`config.mk`:
```
export PLATFORM = asap7
export DESIGN_NAME = cmp_pipe_flat
export DESIGN_NICKNAME = d
export VERILOG_FILES = /design/src/rtl/cmp_pipe_if.sv /design/src/rtl/cmp_pipe.sv /design/src/flat_wrapper.sv
export SDC_FILE = /design/constraint.sdc
export NUM_CORES = 1
export LEC_CHECK = 0
export CORE_ASPECT_RATIO = 1.75
export CORE_MARGIN = 1
export CORE_UTILIZATION = 59
export CORNER = BC
export CTS_CLUSTER_DIAMETER = 50
export DETAILED_ROUTE_END_ITERATION = 6
export DONT_BUFFER_PORTS = 1
export GPL_ROUTABILITY_DRIVEN = 0
export HOLD_SLACK_MARGIN = 8.0
export PLACE_DENSITY = 0.8
export SYNTH_ARGS = -nofsm -noshare
export SYNTH_HDL_FRONTEND = slang
export SYNTH_SLANG_ARGS = --single-unit
```
`constraint.sdc`:
```
# times in ps, capacitances in fF
create_clock -name clk -period 240 [get_ports clk]
set_clock_uncertainty 15 [all_clocks]
set_input_delay 0 -clock clk [delete_from_list [all_inputs] [get_ports clk]]
set_output_delay 0 -clock clk [all_outputs]
set_load 1 [all_outputs]
```
`src/rtl/cmp_pipe_if.sv`:
```
// Request/result handshake bundle for cmp_pipe: producer side (in_*) and consumer side (out_*).
interface cmp_pipe_if #(
  parameter int WIDTH = 32,
  parameter int TAG_W = 5
);
  logic             in_valid;
  logic             in_ready;
  logic [3:0]       in_op;
  logic [WIDTH-1:0] in_a;
  logic [WIDTH-1:0] in_b;
  logic [WIDTH-1:0] in_imm;
  logic [TAG_W-1:0] in_tag;
  logic             out_valid;
  logic             out_ready;
  logic [WIDTH-1:0] out_res;
  logic             out_illegal;
  logic [TAG_W-1:0] out_tag;

  modport master (
    output in_valid, in_op, in_a, in_b, in_imm, in_tag, out_ready,
    input  in_ready, out_valid, out_res, out_illegal, out_tag
  );

  modport slave (
    input  in_valid, in_op, in_a, in_b, in_imm, in_tag, out_ready,
    output in_ready, out_valid, out_res, out_illegal, out_tag
  );
endinterface

```
`src/rtl/cmp_pipe.sv`:
```
// Compare unit feeding a 2-entry in-order result FIFO with registered in_ready.
// Optional feature macro CMP_PIPE_STATS_EN adds saturating consumed/true counters.
module cmp_pipe #(
  parameter int WIDTH = 32,
  parameter int TAG_W = 5
) (
  input  logic      clk,
  input  logic      reset,
  input  logic      flush,
  cmp_pipe_if.slave bus
`ifdef CMP_PIPE_STATS_EN
  ,
  output logic [31:0] stat_total,
  output logic [31:0] stat_true
`endif
);

  localparam logic [3:0] OP_EQ    = 4'd0;
  localparam logic [3:0] OP_SLT   = 4'd1;
  localparam logic [3:0] OP_SLTI  = 4'd2;
  localparam logic [3:0] OP_SLTIU = 4'd3;
  localparam logic [3:0] OP_SLTU  = 4'd4;
  localparam logic [3:0] OP_NE    = 4'd5;
  localparam logic [3:0] OP_LEZ   = 4'd6;
  localparam logic [3:0] OP_GTZ   = 4'd7;
  localparam logic [3:0] OP_LTZ   = 4'd8;
  localparam logic [3:0] OP_GEZ   = 4'd9;

  // Returns {illegal, result}; zero tests use the sign bit plus an all-zero check.
  function automatic logic [1:0] cmp_eval(input logic [3:0] op, input logic [WIDTH-1:0] a,
                                          input logic [WIDTH-1:0] b, input logic [WIDTH-1:0] imm);
    logic a_neg;
    logic a_zero;
    a_neg  = a[WIDTH-1];
    a_zero = (a == {WIDTH{1'b0}});
    case (op)
      OP_EQ:    cmp_eval = {1'b0, (a == b)};
      OP_NE:    cmp_eval = {1'b0, (a != b)};
      OP_SLT:   cmp_eval = {1'b0, ($signed(a) < $signed(b))};
      OP_SLTU:  cmp_eval = {1'b0, (a < b)};
      OP_SLTI:  cmp_eval = {1'b0, ($signed(a) < $signed(imm))};
      OP_SLTIU: cmp_eval = {1'b0, (a < imm)};
      OP_LEZ:   cmp_eval = {1'b0, (a_neg | a_zero)};
      OP_GTZ:   cmp_eval = {1'b0, (~a_neg & ~a_zero)};
      OP_LTZ:   cmp_eval = {1'b0, a_neg};
      OP_GEZ:   cmp_eval = {1'b0, ~a_neg};
      default:  cmp_eval = 2'b10;
    endcase
  endfunction

  logic [1:0]            count_r;
  logic                  wr_ptr_r;
  logic                  rd_ptr_r;
  logic                  in_ready_r;
  logic [1:0]            res_r;
  logic [1:0]            ill_r;
  logic [1:0][TAG_W-1:0] tag_r;

  logic       push_s;
  logic       pop_s;
  logic       out_valid_s;
  logic [1:0] eval_s;
  logic [1:0] count_nxt_s;

  // A flush cancels any handshake on the same edge.
  assign out_valid_s = (count_r != 2'd0);
  assign push_s      = bus.in_valid & in_ready_r & ~flush;
  assign pop_s       = out_valid_s & bus.out_ready & ~flush;
  assign eval_s      = cmp_eval(bus.in_op, bus.in_a, bus.in_b, bus.in_imm);

  // Next occupancy from the push/pop/flush combination.
  always_comb begin
    count_nxt_s = count_r;
    if (flush) begin
      count_nxt_s = 2'd0;
    end else if (push_s && !pop_s) begin
      count_nxt_s = count_r + 2'd1;
    end else if (!push_s && pop_s) begin
      count_nxt_s = count_r - 2'd1;
    end else begin
      count_nxt_s = count_r;
    end
  end

  // Occupancy, pointers and the registered ready flag.
  always_ff @(posedge clk or negedge reset) begin
    if (!reset) begin
      count_r    <= 2'd0;
      wr_ptr_r   <= 1'b0;
      rd_ptr_r   <= 1'b0;
      in_ready_r <= 1'b0;
    end else begin
      count_r    <= count_nxt_s;
      in_ready_r <= (count_nxt_s < 2'd2);
      if (flush) begin
        wr_ptr_r <= 1'b0;
        rd_ptr_r <= 1'b0;
      end else begin
        if (push_s) wr_ptr_r <= ~wr_ptr_r;
        if (pop_s)  rd_ptr_r <= ~rd_ptr_r;
      end
    end
  end

  // Result storage; only the single result bit is kept and zero-extended on output.
  always_ff @(posedge clk or negedge reset) begin
    if (!reset) begin
      res_r <= 2'b00;
      ill_r <= 2'b00;
      tag_r <= {(2*TAG_W){1'b0}};
    end else if (push_s) begin
      res_r[wr_ptr_r] <= eval_s[0];
      ill_r[wr_ptr_r] <= eval_s[1];
      tag_r[wr_ptr_r] <= bus.in_tag;
    end
  end

  // Present the head entry, forcing zeros while empty.
  always_comb begin
    bus.out_res     = {WIDTH{1'b0}};
    bus.out_illegal = 1'b0;
    bus.out_tag     = {TAG_W{1'b0}};
    if (out_valid_s) begin
      bus.out_res     = {{(WIDTH-1){1'b0}}, res_r[rd_ptr_r]};
      bus.out_illegal = ill_r[rd_ptr_r];
      bus.out_tag     = tag_r[rd_ptr_r];
    end else begin
      bus.out_res     = {WIDTH{1'b0}};
      bus.out_illegal = 1'b0;
      bus.out_tag     = {TAG_W{1'b0}};
    end
  end

  assign bus.out_valid = out_valid_s;
  assign bus.in_ready  = in_ready_r;

`ifdef CMP_PIPE_STATS_EN
  logic [31:0] stat_total_r;
  logic [31:0] stat_true_r;

  // Saturating counters of consumed results; flush does not touch them.
  always_ff @(posedge clk or negedge reset) begin
    if (!reset) begin
      stat_total_r <= 32'd0;
      stat_true_r  <= 32'd0;
    end else if (pop_s) begin
      if (stat_total_r != 32'hFFFF_FFFF) stat_total_r <= stat_total_r + 32'd1;
      if (res_r[rd_ptr_r] && (stat_true_r != 32'hFFFF_FFFF)) stat_true_r <= stat_true_r + 32'd1;
    end
  end

  assign stat_total = stat_total_r;
  assign stat_true  = stat_true_r;
`endif

endmodule

```
`src/flat_wrapper.sv`:
```
// flat-port wrapper written by rule: the top's interface ports become plain ports
module cmp_pipe_flat 
#(
  parameter int WIDTH = 32,
  parameter int TAG_W = 5
)
  (clk, reset, flush, bus_in_valid, bus_in_op, bus_in_a, bus_in_b, bus_in_imm, bus_in_tag, bus_out_ready, bus_in_ready, bus_out_valid, bus_out_res, bus_out_illegal, bus_out_tag);
  cmp_pipe_if #(.WIDTH(WIDTH), .TAG_W(TAG_W)) bus_i ();
  input  logic clk;
  input  logic reset;
  input  logic flush;
  input wire logic [$bits(bus_i.in_valid)-1:0] bus_in_valid;
  input wire logic [$bits(bus_i.in_op)-1:0] bus_in_op;
  input wire logic [$bits(bus_i.in_a)-1:0] bus_in_a;
  input wire logic [$bits(bus_i.in_b)-1:0] bus_in_b;
  input wire logic [$bits(bus_i.in_imm)-1:0] bus_in_imm;
  input wire logic [$bits(bus_i.in_tag)-1:0] bus_in_tag;
  input wire logic [$bits(bus_i.out_ready)-1:0] bus_out_ready;
  output wire logic [$bits(bus_i.in_ready)-1:0] bus_in_ready;
  output wire logic [$bits(bus_i.out_valid)-1:0] bus_out_valid;
  output wire logic [$bits(bus_i.out_res)-1:0] bus_out_res;
  output wire logic [$bits(bus_i.out_illegal)-1:0] bus_out_illegal;
  output wire logic [$bits(bus_i.out_tag)-1:0] bus_out_tag;
  assign bus_i.in_valid = bus_in_valid;
  assign bus_i.in_op = bus_in_op;
  assign bus_i.in_a = bus_in_a;
  assign bus_i.in_b = bus_in_b;
  assign bus_i.in_imm = bus_in_imm;
  assign bus_i.in_tag = bus_in_tag;
  assign bus_i.out_ready = bus_out_ready;
  assign bus_in_ready = bus_i.in_ready;
  assign bus_out_valid = bus_i.out_valid;
  assign bus_out_res = bus_i.out_res;
  assign bus_out_illegal = bus_i.out_illegal;
  assign bus_out_tag = bus_i.out_tag;
  cmp_pipe #(.WIDTH(WIDTH), .TAG_W(TAG_W)) u_core (.clk(clk), .reset(reset), .flush(flush), .bus(bus_i));
endmodule
```
==> results.md <==
- Synth Warn #: 1
- Nets: between 600 and 700
- Critical Path RT: approximately 250 ps
- # resized after CTS: 0
- Setup crit start kind: primary input
- CTS HTree Levels: 1
- Gr usage total: 0.114
- Post-CTS Setup Inserts: 0
- Power Density: roughly 11000 nW/um^2
- Mapped Cells: roughly 480
- CP max stage delay: about 31 ps
- CP max FO: 6
- Commonest cells after routing, fill and taps aside: INVx1 (78), BUFx2 (73), NAND2x1 (48), XNOR2x2 (48), OA21x2 (34)
- Drc violations: 0
- Endpoint class of the critical path: register
- Worst path slowest cell: OR4x1
- Setup WS pre-CTS: 8.77 ps
- Worst-path cell chain: XNOR2x2 > OA211x2 > AND4x1 > AND4x1 > OA211x2 > OR4x1 > MAJx2 > BUFx2 > NOR2x1 > BUFx2 > BUFx2 > OA21x2 > BUFx2
- Largest net degree at the start of global routing: 20
- Hold EP: u_core.res_r[1]
- Row count: 46
- Top cells by area, synth: XNOR2x2 (14%), DFFASRHQNx1 (13%), NAND2x1 (7.8%)
- Final HPWL DP: about 1100 um
- Outcome: finished clean
- Core Box Area: about 89 sq um
- Clock slew seen by the registers of the worst setup and hold paths: between 15 and 20 ps
- Top cell type's share of synthesized area: 0.144
- Root Driver: BUFx4
- Share of post-route cells with drive strength above 1: 0.439
- LEAKAGE: approximately 37 nW
- Vias per cell: between 6 and 7
- Final min period: approximately 230 ps
- Slew Limit Headroom: 0.677
- Ant diodes: 0
- Max Buffers Root-to-Sink: 2
- Reg2reg path depth: 7
- Drt initial violations: a little over 60
- Hold path startpoint: bus_in_imm[31]
- Peak supply drop: about 0.0028 V
- Worst slew pin tran: roughly 100 ps
- Distinct cells, synth: 41
- RSZ-0062 raised after global routing: false
- Fin. max-slew vios: 0
- Avg Cell Area, Syn: 0.112 sq um
- Fin crit share: 0.965
- Synthesis-stage register bit count: 19
- R2R setup slack: approximately 26 ps
- Routed wire per std cell: 1.98 um
- Synthesized cell area: 53.5 sq um
- Worst Setup Slack, final: 8.52 ps
- I/O pins: 150
- WP data arrival: between 200 and 250 ps
- Reg2reg start: u_core.bus.in_ready
- Worst Hold Class: primary input to register
- Sequential area share after synthesis: 0.135
- 1st-pass router iterations: 4
- Most common cell after layout, fill and taps aside: INVx1
- TNS Setup: 0 ps
- PortBufs: 0
- DRT antenna net count: 0
- Total gr overflow: 0
- Top cell type by total area after synthesis: XNOR2x2
- Area grow syn2layout: 12.9%
- Endpoints failing hold: 0
- Min-Delay Path Depth: 5
- Setup crit start: bus_in_a[26]
- Routed WL: 1290 um
- Die Wd: about 9.2 um
- Crit Path Class: primary input to register
- CTS buffer count: 3
- Most frequent CP cell: BUFx2
- # clock sinks: 19
- Vias in the first global route: roughly 4600
- CTS tree: done
- Die height: 14.6 um
- Clock latency on the worst-skew pair: around 38 ps
- Total number of vias: about 4500
- Initial core utilization: 0.605
- Final setup viols: 0
- Die ar.: ~130 sq um
- Max-cap violations: 0
- R2r endpoint: u_core.res_r[0]
- First-pass GRT wire length: a little over 2000 um
- F_max: 4.32 GHz
-- sequential cells by signal, indices dropped and copies added, names as in the netlist --
name / count
u_core.bus.in_ready: 1
u_core.count_r: 2
u_core.ill_r: 2
u_core.rd_ptr_r: 1
u_core.res_r: 2
u_core.tag_r: 10
u_core.wr_ptr_r: 1
-- routing by layer --
| metal | GRT usage | vias up | part of all wire | wire length, um |
|---|---|---|---|---|
| M1 | - | 1734 | - | - |
| M3 | 0.282 | 310 | 0.54 | 700 |
| M5 | 0.0711 | 0 | 0.12 | 152 |
| M6 | 0 | 0 | 0 | 0 |
| M4 | 0.0348 | 123 | 0.086 | 111 |
| M2 | 0.161 | 2289 | 0.25 | 322 |
| M7 | 0 | - | 0 | 0 |
-- repair_timing --
action,CTS,global route
setup endpoints to repair,0,0
endpoints found under the hold margin,38,0
hold buffers,72,0
-- synthesized netlist by cell type --
library cell / instances
MAJx2: 27
OR2x2: 9
DFFASRHQNx1: 19
AO32x1: 4
XOR2x2: 4
BUFx3: 2
OAI21x1: 9
AND2x2: 10
OA31x2: 1
AOI21x1: 2
AND5x1: 4
NOR3x1: 2
TIEHIx1: 1
AO21x1: 12
AOI211x1: 2
XNOR2x1: 1
OR3x4: 2
AND4x1: 10
AND3x1: 13
OA221x2: 3
NOR2x1: 15
OA211x2: 24
AO222x2: 1
OR5x1: 3
AOI22x1: 5
TIELOx1: 1
AO22x1: 4
AND4x2: 2
OR4x1: 14
NAND2x1: 48
XNOR2x2: 48
AOI221x1: 2
OAI22x1: 3
BUFx6f: 3
INVx1: 78
OA21x2: 34
AO221x1: 6
AO211x2: 2
OA22x2: 2
OR3x1: 7
BUFx2: 40
-- cell families (layout without fill, tap and decap cells) --
group / Yosys count / count (layout) / synth area share
adders and majority gates: 27 / 27 / 0.0662
and+or+nand+nor: 139 / 139 / 0.243
AOI/OAI and AO/OA: 116 / 116 / 0.266
DFF: 19 / 19 / 0.135
buffers and inverters: 123 / 154 / 0.130
other: 2 / 50 / 0.00163
xor gates and xnor gates: 53 / 53 / 0.159
-- worst max-delay path by stage --
| stage | end | cells after the start | slack (ps) |
|---|---|---|---|
| floorplan | u_core.res_r[0] | 10 | 4 |
| global placement | u_core.res_r[0] | 9 | 12 |
| detailed placement | u_core.res_r[0] | 9 | 9 |
| CTS | u_core.res_r[1] | 13 | 11 |
| global route | u_core.res_r[0] | 13 | 3 |
| finish | u_core.res_r[1] | 13 | 9 |
-- cell type report --
| class | count | area, sq um |
|---|---|---|
| tap | 92 | 2.68 |
| inverter | 78 | 3.41 |
| sequential | 19 | 7.20 |
| fill | 516 | 28.1 |
| clock buffer | 4 | 0.379 |
| multi-input combinational | 335 | 39.3 |
| timing repair buffer | 72 | 5.25 |
| tie | 50 | 2.19 |
-- worst max-delay path, delay by kind of cell --
kind / cells / cell delay (ps)
adder cells (fa/ha/maj): 1 / 22
XOR/XNOR: 1 / 22
AO/OA/AOI/OAI: 3 / 71
buffers and inverters: 4 / 51
AND/OR/NAND/NOR: 4 / 73
-- power breakdown --
group	internal, mW	switching (mW)
Clock	0.0354	0.0352
Sequential	0.152	0.0337
Combinational	0.231	0.149
-- stage by stage --
step           cell area, sq um   util  total power, mW  cells  hold WS [ps]
2_1_floorplan              55.6      -            0.505    527         -31.9
4_1_cts                    60.4  0.682            0.632    650          8.34
3_3_place_gp               54.8  0.619            0.498    574         -31.6
6_report                   60.4  0.682            0.637    650          9.64
5_1_grt                    60.4  0.682            0.657    650          9.93
3_5_place_dp               54.8  0.619            0.503    574         -31.5
Power figures use the tool's default switching activity.
